--- config.mk ---
export PLATFORM = ihp-sg13g2
export DESIGN_NAME = frame_bank_ctrl
export DESIGN_NICKNAME = d
export VERILOG_FILES = /design/src/rtl/frame_bank_ctrl_pkg.sv /design/src/rtl/frame_bank_ctrl.sv
export SDC_FILE = /design/constraint.sdc
export NUM_CORES = 1
export LEC_CHECK = 0
export BUFFER_PORTS_ARGS = -buffer_cell sg13g2_buf_2
export CORE_ASPECT_RATIO = 1.25
export CORE_MARGIN = 18
export CORE_UTILIZATION = 35
export DETAILED_ROUTE_END_ITERATION = 8
export SLEW_MARGIN = 20
export SYNTH_ARGS = -nofsm -noshare
export SYNTH_HDL_FRONTEND = slang
export SYNTH_SLANG_ARGS = --single-unit
--- constraint.sdc ---
create_clock -name clk -period 1.2 [get_ports clk]
set_clock_uncertainty 0.05 [all_clocks]
set_input_delay 0.12 -clock clk [delete_from_list [all_inputs] [get_ports clk]]
set_output_delay 0.12 -clock clk [all_outputs]
set_load 0.01 [all_outputs]
--- src/rtl/frame_bank_ctrl_pkg.sv ---
// frame_bank_ctrl_pkg
// Shared constants for the camera frame-buffer path and the state encoding
// of the ping-pong bank scheduler.
//   c_img_cols, c_img_rows : captured image geometry (80x60)
//   c_img_pxls             : words per bank
//   c_nb_img_pxls          : bits of per-bank pixel address
//   c_nb_buf               : bits of full buffer address (two banks)
//   fsm_state_t            : scheduler states
package frame_bank_ctrl_pkg;

    localparam int c_img_cols    = 80;
    localparam int c_img_rows    = 60;
    localparam int c_img_pxls    = c_img_cols * c_img_rows;
    localparam int c_nb_img_pxls = $clog2(c_img_pxls);
    localparam int c_nb_buf      = c_nb_img_pxls + 1;

    typedef enum logic [1:0] {
        ST_WAIT_SOF = 2'd0,
        ST_CAPTURE  = 2'd1,
        ST_HOLD     = 2'd2
    } fsm_state_t;

endpackage

--- src/rtl/frame_bank_ctrl.sv ---
// frame_bank_ctrl
// Ping-pong scheduler for the two-bank camera frame buffer. Capture writes
// wr_bank while the display reads rd_bank; banks swap only at a display
// frame boundary, and captured frames arriving while a completed frame is
// still waiting are dropped whole.
//
// state       | meaning
// ------------+--------------------------------------------------------
// WAIT_SOF    | idle, waiting for a capture start-of-frame; no writes
// CAPTURE     | capture pixels are written into wr_bank
// HOLD        | wr_bank holds a completed frame, waiting for a display swap
//
// Ports
//   clk, rst          : clock, synchronous active-high reset
//   cap_frame_start   : capture start-of-frame pulse
//   cap_frame_done    : capture last-pixel pulse
//   cap_we/addr/data  : capture pixel write
//   disp_frame_done   : end of visible display frame pulse
//   disp_addr         : display read address
//   freeze            : inhibit swaps
//   mem_we/waddr/wdata: registered write port to frame_buffer
//   mem_raddr         : combinational read address to frame_buffer
//   wr_bank, rd_bank  : current bank owners (always complementary)
//   frame_ready       : completed frame waiting for a swap
//   drop_cnt          : dropped frames, saturating
//   done_cnt          : completed frames, wrapping
module frame_bank_ctrl
    import frame_bank_ctrl_pkg::*;
#(
    parameter int c_nb_addr = c_nb_img_pxls,
    parameter int c_nb_data = 12,
    parameter int c_nb_cnt  = 8
) (
    input  logic                 clk,
    input  logic                 rst,
    input  logic                 cap_frame_start,
    input  logic                 cap_frame_done,
    input  logic                 cap_we,
    input  logic [c_nb_addr-1:0] cap_addr,
    input  logic [c_nb_data-1:0] cap_data,
    input  logic                 disp_frame_done,
    input  logic [c_nb_addr-1:0] disp_addr,
    input  logic                 freeze,
    output logic                 mem_we,
    output logic [c_nb_addr:0]   mem_waddr,
    output logic [c_nb_data-1:0] mem_wdata,
    output logic [c_nb_addr:0]   mem_raddr,
    output logic                 wr_bank,
    output logic                 rd_bank,
    output logic                 frame_ready,
    output logic [c_nb_cnt-1:0]  drop_cnt,
    output logic [c_nb_cnt-1:0]  done_cnt
);

    fsm_state_t state;
    fsm_state_t state_nxt;
    logic       swap;
    logic       done_inc;
    logic       drop_inc;

    always_ff @(posedge clk) begin
        if (rst) begin
            state <= ST_WAIT_SOF;
        end else begin
            state <= state_nxt;
        end
    end

    // In CAPTURE a new start-of-frame outranks done: a truncated frame just
    // restarts in place. In HOLD a start that coincides with an allowed swap
    // is the first frame of the fresh bank, so it is not counted as dropped.
    always_comb begin
        state_nxt = state;
        swap      = 1'b0;
        done_inc  = 1'b0;
        drop_inc  = 1'b0;
        case (state)
            ST_WAIT_SOF: begin
                if (cap_frame_start) begin
                    state_nxt = ST_CAPTURE;
                end
            end
            ST_CAPTURE: begin
                if (cap_frame_start) begin
                    state_nxt = ST_CAPTURE;
                end else if (cap_frame_done) begin
                    done_inc = 1'b1;
                    if (disp_frame_done && !freeze) begin
                        swap      = 1'b1;
                        state_nxt = ST_WAIT_SOF;
                    end else begin
                        state_nxt = ST_HOLD;
                    end
                end
            end
            ST_HOLD: begin
                if (disp_frame_done && !freeze) begin
                    swap      = 1'b1;
                    state_nxt = cap_frame_start ? ST_CAPTURE : ST_WAIT_SOF;
                end else if (cap_frame_start) begin
                    drop_inc = 1'b1;
                end
            end
            default: begin
                state_nxt = ST_WAIT_SOF;
            end
        endcase
    end

    always_ff @(posedge clk) begin
        if (rst) begin
            wr_bank <= 1'b0;
        end else if (swap) begin
            wr_bank <= ~wr_bank;
        end
    end

    // Derived rather than stored so the two banks can never alias.
    assign rd_bank     = ~wr_bank;
    assign frame_ready = (state == ST_HOLD);
    assign mem_raddr   = {rd_bank, disp_addr};

    always_ff @(posedge clk) begin
        if (rst) begin
            mem_we    <= 1'b0;
            mem_waddr <= '0;
            mem_wdata <= '0;
        end else begin
            mem_we    <= cap_we && (state == ST_CAPTURE);
            mem_waddr <= {wr_bank, cap_addr};
            mem_wdata <= cap_data;
        end
    end

    always_ff @(posedge clk) begin
        if (rst) begin
            done_cnt <= '0;
            drop_cnt <= '0;
        end else begin
            if (done_inc) begin
                done_cnt <= done_cnt + 1'b1;
            end
            if (drop_inc && (drop_cnt != {c_nb_cnt{1'b1}})) begin
                drop_cnt <= drop_cnt + 1'b1;
            end
        end
    end

endmodule

**After elaboration in Yosys (flattened, before gate mapping)**

Cells that the tools add are included.

- Register bits after elaboration: 46
- Word-level logic and storage cells: 39

- Reductions and logical operators: 6
- Add/subtract/negate cells: 2
- Bitwise gates (word level): 1
- Muxes and demuxes: 17
- Equality and inequality tests: 6

Operators by type and width:

| operator | number |
|---|---|
| $add 8x1->8 const B | 2 |
| $mux 1 | 10 |
| $mux 2 | 5 |
| $ne 8x8->1 const B | 1 |
| $pmux 2 s3 | 1 |
| $logic_and 1x1->1 | 3 |
| $ne 3x3->1 const B | 1 |
| $reduce_and 3->1 | 1 |
| $eq 2x1->1 const B | 1 |
| $eq 2x2->1 const B | 1 |
| $logic_not 2->1 | 1 |
| $ne 2x1->1 const B | 1 |
| $ne 2x2->1 const B | 1 |
| $pmux 1 s2 | 1 |
| $logic_not 1->1 | 1 |
| $not 1->1 | 1 |

**Depth between registers and ports, before layout**

Gate-level depths: netlist (run 1).

- Depth in word-level cells: 6
- Mapped depth: 5
- Mapped depth without buffers: 5

**Worst setup path after synthesis (run 1)**

OpenSTA, ideal clock, no wires.

- Path type: reg2reg
- From: register state[0]
- To: register drop_cnt[1]
- Stages on the path, launching flop included: 6
- Arrival: 818 ps
- Slack: 210 ps
- Data required time: 1028 ps
- Setup time: 122 ps
- Cell sequence: dfrbpq_1 nand2b_2 inv_1 nand3_1 nor3_1 mux2_1

- Cells in the longest elaborated chain, start to end: 3

RTL lines:

| what | RTL line | source |
|---|---|---|
| start: declaration | frame_bank_ctrl.sv:55 | `fsm_state_t state;` |
| start signal: assignment | frame_bank_ctrl.sv:65 | `state <= state_nxt;` |
| $eq 2x2->1 | -- |  |
| net frame_ready | frame_bank_ctrl.sv:50 | `output logic frame_ready,` |
| $mux 1 | frame_bank_ctrl.sv:77 | `case (state)` |
| $logic_and 1x1->1 | frame_bank_ctrl.sv:143 | `if (drop_inc && (drop_cnt != {c_nb_cnt{1'b1}})) begin` |
| end signal: assignment | frame_bank_ctrl.sv:144 | `drop_cnt <= drop_cnt + 1'b1;` |
| end: declaration | frame_bank_ctrl.sv:51 | `output logic [c_nb_cnt-1:0] drop_cnt,` |

The timed path passes the listed nets, and every way through them passes these cells.
A chain may end at the register's enable or synchronous reset.

**Worst setup path after layout (run 1)**

- From: register drop_cnt[0]
- To: register drop_cnt[6]

- Cells in the longest elaborated chain, start to end: 2
- Elaborated cells on any way between the ends: 3
- Classes of those cells: add/sub: 1; eq/ne: 1; reduce/logical: 1

RTL lines:

| what |
|---|
| parallel branches: the longest is 2 deep, another holds $add 8x1->8 |

Several ways; the timed one is not identified.

==> load_flow_metrics.sql, run 1 <==
INSERT INTO impl_metrics (metric_group, metric, value, unit) VALUES
('run_status', 'run_status', 'complete, no violations', ''),
('yosys', 'synthDistinctLibCells', '25', ''),
('yosys', 'syn_inst', '184', ''),
('clocking', 'resized_cells_post_cts', '0', ''),
('global_routing', 'grt_start_max_net_pins', '9', ''),
('min_path', 'whs_path_depth', '2', ''),
('pwr', 'power.ir.vdd_worst', '3.782', 'mV'),
('finish', 'area_growth', '43.78', '%'),
('timing', 'final_ws_setup', '0.1310', 'ns'),
('timing', 'drv_fanout', '0', ''),
('critical_path', 'worst_setup_path_end_kind', 'register', ''),
('min_path', 'min_to', 'drop_cnt[0]', ''),
('clocking', 'cts_tree', 'done', ''),
('yosys', 'synth-compound-area-share', '3.292', '%'),
('critical_path', 'reg2reg_from', 'drop_cnt[0]', ''),
('min_path', 'hold_path.class', 'input port to register', ''),
('critical_path', 'start_kind', 'register', ''),
('timing', 'drv_slew', '0', ''),
('floorplan', 'floorplan.die.height', '148.2', 'um'),
('pwr', 'total_power_per_unit_cell_area', '582.5', 'nW/um^2'),
('detailed_routing', 'route.detailed.wl_per_inst', '20.58', 'um'),
('clocking', 'cts-buffers-inserted', '9', ''),
('clocking', 'cts-htree-levels', '3', ''),
('placement', 'place.detailed.instances', '298', ''),
('yosys', 'synthesis.area', '3527', 'um^2'),
('detailed_routing', 'via_per_inst', '4.446', ''),
('clocking', 'clock_tree.root_cell', 'sg13g2_buf_4', ''),
('timing', 'finalCritPeriodShare', '89.08', '%'),
('detailed_routing', 'detailroute.via_count', '1494', ''),
('critical_path', 'worst_r2r_endpoint', 'drop_cnt[6]', ''),
('detailed_routing', 'drt_iter0_drc', '95', ''),
('yosys', 'synth.yosys.warnings', '1', ''),
('global_routing', 'number_of_global_route_vias_before_repair', '1529', ''),
('critical_path', 'setup.worst_path.class', 'register to register', ''),
('detailed_routing', 'detailedRoute.firstPassIterationCount', '4', ''),
('timing', 'timing.fmax', '0.9355', 'GHz'),
('global_routing', 'global_route_wire_length_before_repair', '10530', 'um'),
('finish', 'final_cell_count_without_fillers', '336', ''),
('job', 'max_cap_violations', '0', ''),
('yosys', 'yosys-mux-area-fraction', '1.029', '%'),
('placement', 'finalWeightedCongestion', '0.5148', ''),
('critical_path', 'timing.reg2reg.worst_path_depth', '5', ''),
('finish', 'mostFrequentLayoutCell', 'sg13g2_buf_2', ''),
('detailed_routing', 'finalWirelength', '6915', 'um'),
('placement', 'placement.io_buffers', '78', ''),
('yosys', 'seq_area_frac_synth', '63.89', '%'),
('timing', 'final.setup.tns', '0', 'ns'),
('finish', 'layout.filler_cells', '555', ''),
('timing', 'timing_worst_slew_pin_value', '0.1978', 'ns'),
('clocking', 'worstSkewPairLatency', '0.23', 'ns'),
('yosys', 'combinational_family_with_the_most_area_after_synthesis', 'simple AND/OR/NAND/NOR gates', ''),
('yosys', 'xor_xnor_fraction_of_synth_area', '3.292', '%'),
('timing', 'fin_worst_hold_slack', '0.01891', 'ns'),
('finish', 'finish.net_count', '381', ''),
('floorplan', 'n_tap_cell', '0', ''),
('detailed_routing', 'detail-route-antenna-nets', '0', ''),
('clocking', 'cts.clk_slew.worst_paths', '0.04', 'ns'),
('pwr', 'cellLeakagePower', '325.4', 'nW'),
('clocking', 'clock-sinks', '46', ''),
('critical_path', 'worstPathMaxFanout', '7', ''),
('finish', 'postLayoutCoreUtil', '51.82', '%'),
('clocking', 'max-clock-path-buffers', '2', ''),
('floorplan', 'chipWidth', '125.8', 'um'),
('timing', 'final_hold_viol_count', '0', ''),
('global_routing', 'grt_antenna_before_repair', '0', ''),
('placement', 'place_hpwl', '5203', 'um'),
('critical_path', 'worst_ep_required_time', '1.27', 'ns'),
('finish', 'insertedDiodeCount', '0', ''),
('detailed_routing', 'drt_drc_violations_left', '0', ''),
('critical_path', 'worst-r2r-setup-slack', '0.13', 'ns'),
('critical_path', 'worstPathArrival', '1.14', 'ns');
-- registers in the layout, summed over array words and instances, names as in the netlist --
| signal | count |
|---|---|
| state | 2 |
| drop_cnt | 8 |
| mem_we | 1 |
| mem_waddr | 14 |
| done_cnt | 8 |
| mem_wdata | 12 |
| wr_bank | 1 |
-- final cells by class --
| class | count | area (um^2) | share of cell area [%] |
|---|---|---|---|
| clock buffer | 9 | 130.6 | 2.576 |
| clock inverter | 2 | 10.89 | 0.2147 |
| inverter | 12 | 65.32 | 1.288 |
| multi-input combinational | 105 | 1049 | 20.68 |
| sequential | 46 | 2253 | 44.44 |
| tie | 46 | 333.8 | 6.583 |
| timing repair buffer | 116 | 1228 | 24.22 |
-- power by group --
group / internal, W / switching (W) / total, W
combinational: 0.000130 / 0.0000902 / 0.000220
sequential: 0.00212 / 0.00000984 / 0.00213
clock: 0.000280 / 0.000326 / 0.000607
-- timing repair --
item	4_1_cts	5_1_grt
setup buffers	0	1
endpoints found under the setup margin	0	1
hold buffers	26	0
hold endpoints to repair	26	0
-- synthesized netlist by cell type --
library cell	n	area share (%)
sg13g2_a21o_1	2	0.72
sg13g2_a21oi_1	7	1.8
sg13g2_and2_1	4	1.0
sg13g2_and3_1	3	1.1
sg13g2_and4_1	1	0.41
sg13g2_buf_1	19	3.9
sg13g2_buf_4	1	0.41
sg13g2_dfrbpq_1	46	64
sg13g2_inv_1	12	1.9
sg13g2_mux2_1	2	1.0
sg13g2_nand2_1	2	0.41
sg13g2_nand2b_1	5	1.3
sg13g2_nand2b_2	1	0.41
sg13g2_nand3_1	6	1.5
sg13g2_nand3b_1	1	0.36
sg13g2_nand4_1	4	1.2
sg13g2_nor2_1	15	3.1
sg13g2_nor2b_1	27	6.9
sg13g2_nor3_1	7	1.8
sg13g2_nor4_1	5	1.5
sg13g2_nor4_2	1	0.62
sg13g2_o21ai_1	3	0.77
sg13g2_or3_1	1	0.36
sg13g2_tiehi	1	0.21
sg13g2_xnor2_1	8	3.3
-- stage by stage --
step / power (W) / cell area (um^2)
after CTS: 0.002986 / 5062
after floorplan: 0.002247 / 3854
after global routing: 0.003072 / 5071
after detailed placement: 0.002320 / 4496
after global placement: 0.002317 / 4496
final: 0.002954 / 5071
-- critical path, stage by stage, from the launching register on --
cell             delay [ns]
sg13g2_dfrbpq_1        0.24
sg13g2_nand4_1         0.17
sg13g2_nor4_2          0.16
sg13g2_buf_2           0.14
sg13g2_and4_1          0.17
sg13g2_nor3_1          0.03
-- how the worst max path moves through the flow --
stage / from / to / slack, ns / depth (start not counted)
floorplan: state[0] / drop_cnt[1] / 0.21 / 5
global placement: drop_cnt[1] / drop_cnt[6] / 0.16 / 4
detailed placement: drop_cnt[1] / drop_cnt[6] / 0.11 / 4
CTS: drop_cnt[1] / drop_cnt[6] / 0.1 / 4
global route: drop_cnt[0] / drop_cnt[6] / 0.02 / 5
finish: drop_cnt[0] / drop_cnt[6] / 0.13 / 5
-- cells by family after synthesis --
group	Yosys count
AOI/OAI and AO/OA	12
buffers and inverters	32
and+or+nand+nor	83
other	1
DFF	46
muxes	2
xor gates and xnor gates	8
-- routing by layer --
layer / wire length (um) / part of all wire [%] / GRT usage (%) / vias up
Metal2: 3890 / 56 / 14.37 / 602
Metal1: - / - / - / 884
Metal4: 23 / 0.33 / 0.02585 / 0
Metal5: 0 / 0 / 0 / -
Metal3: 3000 / 43 / 7.972 / 8
Power figures use the tool's default switching activity.
==> inputs of run 2 (changes only) <==
--- a/config.mk
+++ b/config.mk
@@ -10,6 +10,7 @@
 export CORE_MARGIN = 18
 export CORE_UTILIZATION = 35
 export DETAILED_ROUTE_END_ITERATION = 8
+export MAX_ROUTING_LAYER = Metal4
 export SLEW_MARGIN = 20
 export SYNTH_ARGS = -nofsm -noshare
 export SYNTH_HDL_FRONTEND = slang
==> run 2 against run 1 <==
Against the previous run: via count rose by 0.27%; final area did not move; register-to-register slack barely moved; sequential power barely moved; count of clock-buffer cells in the layout did not move; clock power barely moved; highest routed layer unchanged; non-clock buffer count did not move; first-iteration DRC count fell by 13%; worst setup slack barely moved; largest power group unchanged.
==> load_flow_metrics.sql, run 2 (synthesis results as in run 1) <==
INSERT INTO impl_metrics (metric_group, metric, value, unit) VALUES
('run_status', 'run_status', 'complete, no violations', ''),
('global_routing', 'global_route.overflow_total', '0', ''),
('critical_path', 'worstPathMaxFanout', '7', ''),
('global_routing', 'global_route_wire_length_before_repair', '10570', 'um'),
('clocking', 'clock-sinks', '46', ''),
('timing', 'fin_worst_hold_slack', '0.01962', 'ns'),
('floorplan', 'chipWidth', '125.8', 'um'),
('clocking', 'worstSkewPairLatency', '0.23', 'ns'),
('finish', 'biggestRegsByFlops', 'mem_waddr (14), mem_wdata (12)', ''),
('critical_path', 'worst_ep_required_time', '1.27', 'ns'),
('detailed_routing', 'drt_drc_violations_left', '0', ''),
('critical_path', 'setup.worst_path.class', 'register to register', ''),
('pwr', 'post-layout-total-power', '0.002954', 'W'),
('finish', 'design_area', '5071', 'um^2'),
('detailed_routing', 'detailroute.via_count', '1498', ''),
('global_routing', 'number_of_global_route_vias_before_repair', '1530', ''),
('clocking', 'cts_tree', 'done', ''),
('pwr', 'power.ir.vdd_worst', '3.782', 'mV'),
('timing', 'slew_limit_headroom', '92.10', '%'),
('floorplan', 'n_tap_cell', '0', ''),
('timing', 'timing.fmax', '0.9359', 'GHz'),
('clocking', 'max-clock-path-buffers', '2', ''),
('finish', 'mostFrequentLayoutCell', 'sg13g2_buf_2', ''),
('pwr', 'cellLeakagePower', '325.4', 'nW'),
('floorplan', 'fp.coreArea', '9787', 'um^2'),
('floorplan', 'std_cell_rows', '29', ''),
('min_path', 'hold_path.class', 'input port to register', ''),
('floorplan', 'initial_core_utilization', '36.04', '%'),
('finish', 'insertedDiodeCount', '0', ''),
('clocking', 'clock_tree.root_cell', 'sg13g2_buf_4', ''),
('timing', 'drv_fanout', '0', ''),
('placement', 'placement.io_buffers', '78', ''),
('pwr', 'total_power_per_unit_cell_area', '582.6', 'nW/um^2'),
('critical_path', 'start_kind', 'register', ''),
('timing', 'report.final.setup_viol', '0', ''),
('finish', 'finish.net_count', '381', ''),
('detailed_routing', 'drt_iter0_drc', '83', ''),
('detailed_routing', 'finalWirelength', '6905', 'um'),
('timing', 'finalCritPeriodShare', '89.04', '%'),
('clocking', 'cts-htree-levels', '3', ''),
('floorplan', 'floorplan.die_area', '18650', 'um^2'),
('placement', 'finalWeightedCongestion', '0.6391', ''),
('timing', 'unrepaired_setup_endpoints_after_global_routing', 'no', ''),
('job', 'max_cap_violations', '0', ''),
('timing', 'final.setup.tns', '0', 'ns'),
('detailed_routing', 'via_per_inst', '4.458', ''),
('timing', 'final_hold_viol_count', '0', ''),
('placement', 'place_area', '4496', 'um^2'),
('detailed_routing', 'detail-route-antenna-nets', '0', ''),
('finish', 'largest_register_ffs', '14', ''),
('timing', 'timing_worst_slew_pin_value', '0.1981', 'ns'),
('floorplan', 'io_pins', '105', ''),
('finish', 'layout.cells.most_common_list', '79 x sg13g2_buf_2, 46 x sg13g2_dfrbpq_1, 46 x sg13g2_tiehi, 27 x sg13g2_nor2b_1, 26 x sg13g2_dlygate4sd3_1', ''),
('timing', 'fin_crit', '1.069', 'ns'),
('global_routing', 'grt_antenna_before_repair', '0', ''),
('global_routing', 'grt_util_all_layers', '7.503', '%'),
('clocking', 'cts-buffers-inserted', '9', ''),
('floorplan', 'floorplan.die.height', '148.2', 'um'),
('timing', 'drv_slew', '0', ''),
('critical_path', 'worstPathArrival', '1.14', 'ns'),
('critical_path', 'worst_setup_path_end_kind', 'register', ''),
('clocking', 'cts.clk_slew.worst_paths', '0.04', 'ns'),
('finish', 'largest_register', 'mem_waddr', ''),
('finish', 'layout.filler_cells', '555', ''),
('detailed_routing', 'detailedRoute.firstPassIterationCount', '4', ''),
('finish', 'drive_above_1_share', '27.08', '%'),
('finish', 'area_growth', '43.78', '%'),
('detailed_routing', 'route.detailed.wl_per_inst', '20.55', 'um'),
('global_routing', 'grt_start_max_net_pins', '9', ''),
('placement', 'place_hpwl', '5203', 'um');
==> run 2: cell counts in the layout (fill, tap and decap cells not counted) <==
Identical to the previous run, type by type.
==> run 2: final timing paths <==
| kind | start | end | slack [ns] | depth (start not counted) |
|---|---|---|---|---|
| setup / recovery | drop_cnt[0] | drop_cnt[6] | 0.13 | 5 |
| hold / removal | rst | drop_cnt[0] | 0.02 | 2 |
| setup reg to reg | drop_cnt[0] | drop_cnt[6] | 0.13 | 5 |
| hold reg to reg | drop_cnt[2] | drop_cnt[2] | 0.27 | 2 |
==> run 2: critical path, stage by stage (launching register included) <==
cell and delay (ns):
sg13g2_dfrbpq_1 0.24, sg13g2_nand4_1 0.17, sg13g2_nor4_2 0.16, sg13g2_buf_2 0.14
sg13g2_and4_1 0.17, sg13g2_nor3_1 0.03
==> run 2: power by group <==
group | switching [W] | internal [W] | total [W]
Sequential | 0.00000970 | 0.00212 | 0.00213
Clock | 0.000327 | 0.000280 | 0.000608
Combinational | 0.0000902 | 0.000130 | 0.000220
==> run 2: final cells by class <==
class	count	area, um^2	share of cell area [%]
Clock inverter	2	10.89	0.2147
Sequential cell	46	2253	44.44
Tie cell	46	333.8	6.583
Timing Repair Buffer	116	1228	24.22
Inverter	12	65.32	1.288
Multi-Input combinational cell	105	1049	20.68
Clock buffer	9	130.6	2.576
==> run 2: stage by stage <==
step,cells,setup slack (ns),utilization (%)
final,336,0.1315,51.82
after global routing,336,0.02187,51.82
after CTS,335,0.09651,51.72
after detailed placement,298,0.1138,45.94
after global placement,298,0.1573,45.94
after floorplan,229,0.2104,-
==> run 2: what timing repair did <==
action | 4_1_cts | 5_1_grt
hold buffers | 26 | 0
setup endpoints to repair | 0 | 1
resized for setup | 0 | 0
hold endpoints to repair | 26 | 0
setup buffers | 0 | 1
==> run 2: per-layer routing <==
layer	vias up	wire length [um]	GRT usage, %	share of wire, %
Metal1	885	-	-	-
Metal2	605	3877	14.37	56
Metal3	8	2999	7.952	43
Metal4	0	28	0.02585	0.41
Metal5	-	0	-	0
==> inputs of run 3 (changes only) <==
--- a/config.mk
+++ b/config.mk
@@ -8,10 +8,10 @@
 export BUFFER_PORTS_ARGS = -buffer_cell sg13g2_buf_2
 export CORE_ASPECT_RATIO = 1.25
 export CORE_MARGIN = 18
-export CORE_UTILIZATION = 35
+export CORE_UTILIZATION = 47
 export DETAILED_ROUTE_END_ITERATION = 8
 export MAX_ROUTING_LAYER = Metal4
-export SLEW_MARGIN = 20
+export PLACE_DENSITY = 0.82
 export SYNTH_ARGS = -nofsm -noshare
 export SYNTH_HDL_FRONTEND = slang
 export SYNTH_SLANG_ARGS = --single-unit
==> run 3 against run 2 <==
Against the previous run: die area is 19% lower; critical path depth fell by 1; flip-flop and latch count did not move; critical path type unchanged; power decreased by 0.22%; largest cell class unchanged; register-to-register slack is essentially flat; first-iteration DRC count down 9.6%; cell count decreased by 1.2%; utilization grew 18 points; count of clock-buffer cells in the layout unchanged.
==> load_flow_metrics.sql, run 3 (synthesis results as in run 1) <==
INSERT INTO impl_metrics (metric_group, metric, value, unit) VALUES
('clocking', 'quantity_of_hold_fixing_buffers_added_after_cts', '26', ''),
('clocking', 'cts-buffers-inserted', '9', ''),
('clocking', 'cts_tree', 'done', ''),
('detailed_routing', 'detailedRoute.firstPassIterationCount', '4', ''),
('finish', 'postLayoutCoreUtil', '69.38', '%'),
('floorplan', 'io_pins', '105', ''),
('detailed_routing', 'route.detailed.wl_per_inst', '21.20', 'um'),
('global_routing', 'grt_start_max_net_pins', '9', ''),
('critical_path', 'start_kind', 'register', ''),
('global_routing', 'number_of_global_route_vias_before_repair', '1594', ''),
('finish', 'layout.filler_cells', '328', ''),
('floorplan', 'floorplan.die.height', '132.9', 'um'),
('timing', 'finalCritPeriodShare', '88.84', '%'),
('timing', 'final.setup.tns', '0', 'ns'),
('clocking', 'resized_cells_post_cts', '0', ''),
('clocking', 'clock-sinks', '46', ''),
('critical_path', 'worstPathArrival', '1.12', 'ns'),
('timing', 'timing.fmax', '0.9380', 'GHz'),
('finish', 'layout.cells.most_common_list', '79 x sg13g2_buf_2, 46 x sg13g2_dfrbpq_1, 46 x sg13g2_tiehi, 27 x sg13g2_nor2b_1, 26 x sg13g2_dlygate4sd3_1', ''),
('global_routing', 'global_route_wire_length_before_repair', '10550', 'um'),
('floorplan', 'chipWidth', '113.5', 'um'),
('timing', 'timing_worst_slew_pin_value', '0.2711', 'ns'),
('placement', 'placement.io_buffers', '78', ''),
('floorplan', 'n_tap_cell', '0', ''),
('detailed_routing', 'drt_drc_violations_left', '0', ''),
('clocking', 'postCtsSetupBuffers', '0', ''),
('timing', 'unrepaired_setup_endpoints_after_global_routing', 'no', ''),
('floorplan', 'fp.coreArea', '7258', 'um^2'),
('pwr', 'total_power_per_unit_cell_area', '585.5', 'nW/um^2'),
('critical_path', 'setup.worst_path.class', 'register to register', ''),
('finish', 'finish.net_count', '377', ''),
('finish', 'insertedDiodeCount', '0', ''),
('timing', 'report.final.setup_viol', '0', ''),
('floorplan', 'floorplan.die_area', '15080', 'um^2'),
('critical_path', 'worst_ep_required_time', '1.26', 'ns'),
('timing', 'drv_fanout', '0', ''),
('detailed_routing', 'detailroute.via_count', '1534', ''),
('clocking', 'clock_tree.root_cell', 'sg13g2_buf_4', ''),
('finish', 'drive_above_1_share', '27.11', '%'),
('clocking', 'cts.clk_slew.worst_paths', '0.05', 'ns'),
('timing', 'drv_slew', '0', ''),
('placement', 'place_hpwl', '5187', 'um'),
('global_routing', 'global_route.overflow_total', '0', ''),
('finish', 'biggestRegsByFlops', 'mem_waddr (14), mem_wdata (12)', ''),
('timing', 'final_hold_viol_count', '0', ''),
('job', 'max_cap_violations', '0', ''),
('timing', 'fin_worst_hold_slack', '0.01338', 'ns'),
('floorplan', 'std_cell_rows', '25', ''),
('detailed_routing', 'drt_iter0_drc', '75', ''),
('global_routing', 'grt_util_all_layers', '9.013', '%'),
('critical_path', 'worst_setup_path_end_kind', 'register', ''),
('placement', 'finalWeightedCongestion', '0.5795', ''),
('timing', 'fin_crit', '1.066', 'ns'),
('finish', 'largest_register_ffs', '14', ''),
('clocking', 'max-clock-path-buffers', '2', ''),
('pwr', 'cellLeakagePower', '174.4', 'nW'),
('timing', 'slew_limit_headroom', '89.19', '%'),
('global_routing', 'grt_antenna_before_repair', '0', ''),
('finish', 'largest_register', 'mem_waddr', ''),
('min_path', 'hold_path.class', 'input port to register', ''),
('clocking', 'cts-htree-levels', '3', ''),
('detailed_routing', 'finalWirelength', '7038', 'um'),
('finish', 'area_growth', '42.75', '%'),
('detailed_routing', 'detail-route-antenna-nets', '0', ''),
('run_status', 'run_status', 'complete, no violations', ''),
('floorplan', 'initial_core_utilization', '48.60', '%'),
('critical_path', 'worstPathMaxFanout', '7', ''),
('detailed_routing', 'via_per_inst', '4.620', ''),
('clocking', 'worstSkewPairLatency', '0.22', 'ns'),
('pwr', 'power.ir.vdd_worst', '3.477', 'mV'),
('finish', 'mostFrequentLayoutCell', 'sg13g2_buf_2', '');
==> run 3: cell count changes in the layout (fill, tap and decap cells not counted), sizes merged <==
cell	before	now
buf	99	95
==> run 3: critical path, cell delays in order (launching register included) <==
cell and delay, ns:
sg13g2_dfrbpq_1 0.22, sg13g2_nand4_1 0.18, sg13g2_nor4_2 0.25, sg13g2_and4_1 0.22, sg13g2_nor3_1 0.03
==> run 3: final timing paths <==
check / start / endpoint / slack [ns] / depth (start not counted)
hold / removal: rst / wr_bank / 0.01 / 2
setup reg to reg: drop_cnt[3] / drop_cnt[6] / 0.13 / 4
hold reg to reg: drop_cnt[2] / drop_cnt[2] / 0.26 / 2
setup / recovery: drop_cnt[3] / drop_cnt[6] / 0.13 / 4
==> run 3: stage by stage <==
stage	power [W]	instance area (um^2)	instances	setup WS, ns
floorplan	0.002247	3854	229	0.2104
global placement	0.002312	4469	295	0.1735
detailed placement	0.002316	4469	295	0.1439
finish	0.002948	5035	332	0.1339
CTS	0.002967	5035	332	0.1315
global route	0.003040	5035	332	0.007217
==> run 3: report_power, final <==
group	internal, W	switching [W]	total, W
Combinational	0.000128	0.0000939	0.000222
Clock	0.000281	0.000318	0.000599
Sequential	0.00212	0.0000102	0.00213
==> run 3: routing by layer <==
| layer | up-vias | routed length, um | track usage, % |
|---|---|---|---|
| Metal4 | 0 | 21 | 0.03118 |
| Metal3 | 10 | 2836 | 9.333 |
| Metal1 | 874 | - | - |
| Metal2 | 650 | 4179 | 17.59 |
| Metal5 | - | 0 | - |
==> run 3: cell type report <==
| cell class | instances | area, um^2 | share of cell area [%] |
|---|---|---|---|
| tie cells | 46 | 333.8 | 6.631 |
| inverters | 12 | 65.32 | 1.297 |
| clock buffers | 9 | 130.6 | 2.595 |
| clock inverters | 2 | 10.89 | 0.2162 |
| repair buffers | 112 | 1192 | 23.68 |
| flip-flops and latches | 46 | 2253 | 44.76 |
| multi-input cells | 105 | 1049 | 20.83 |
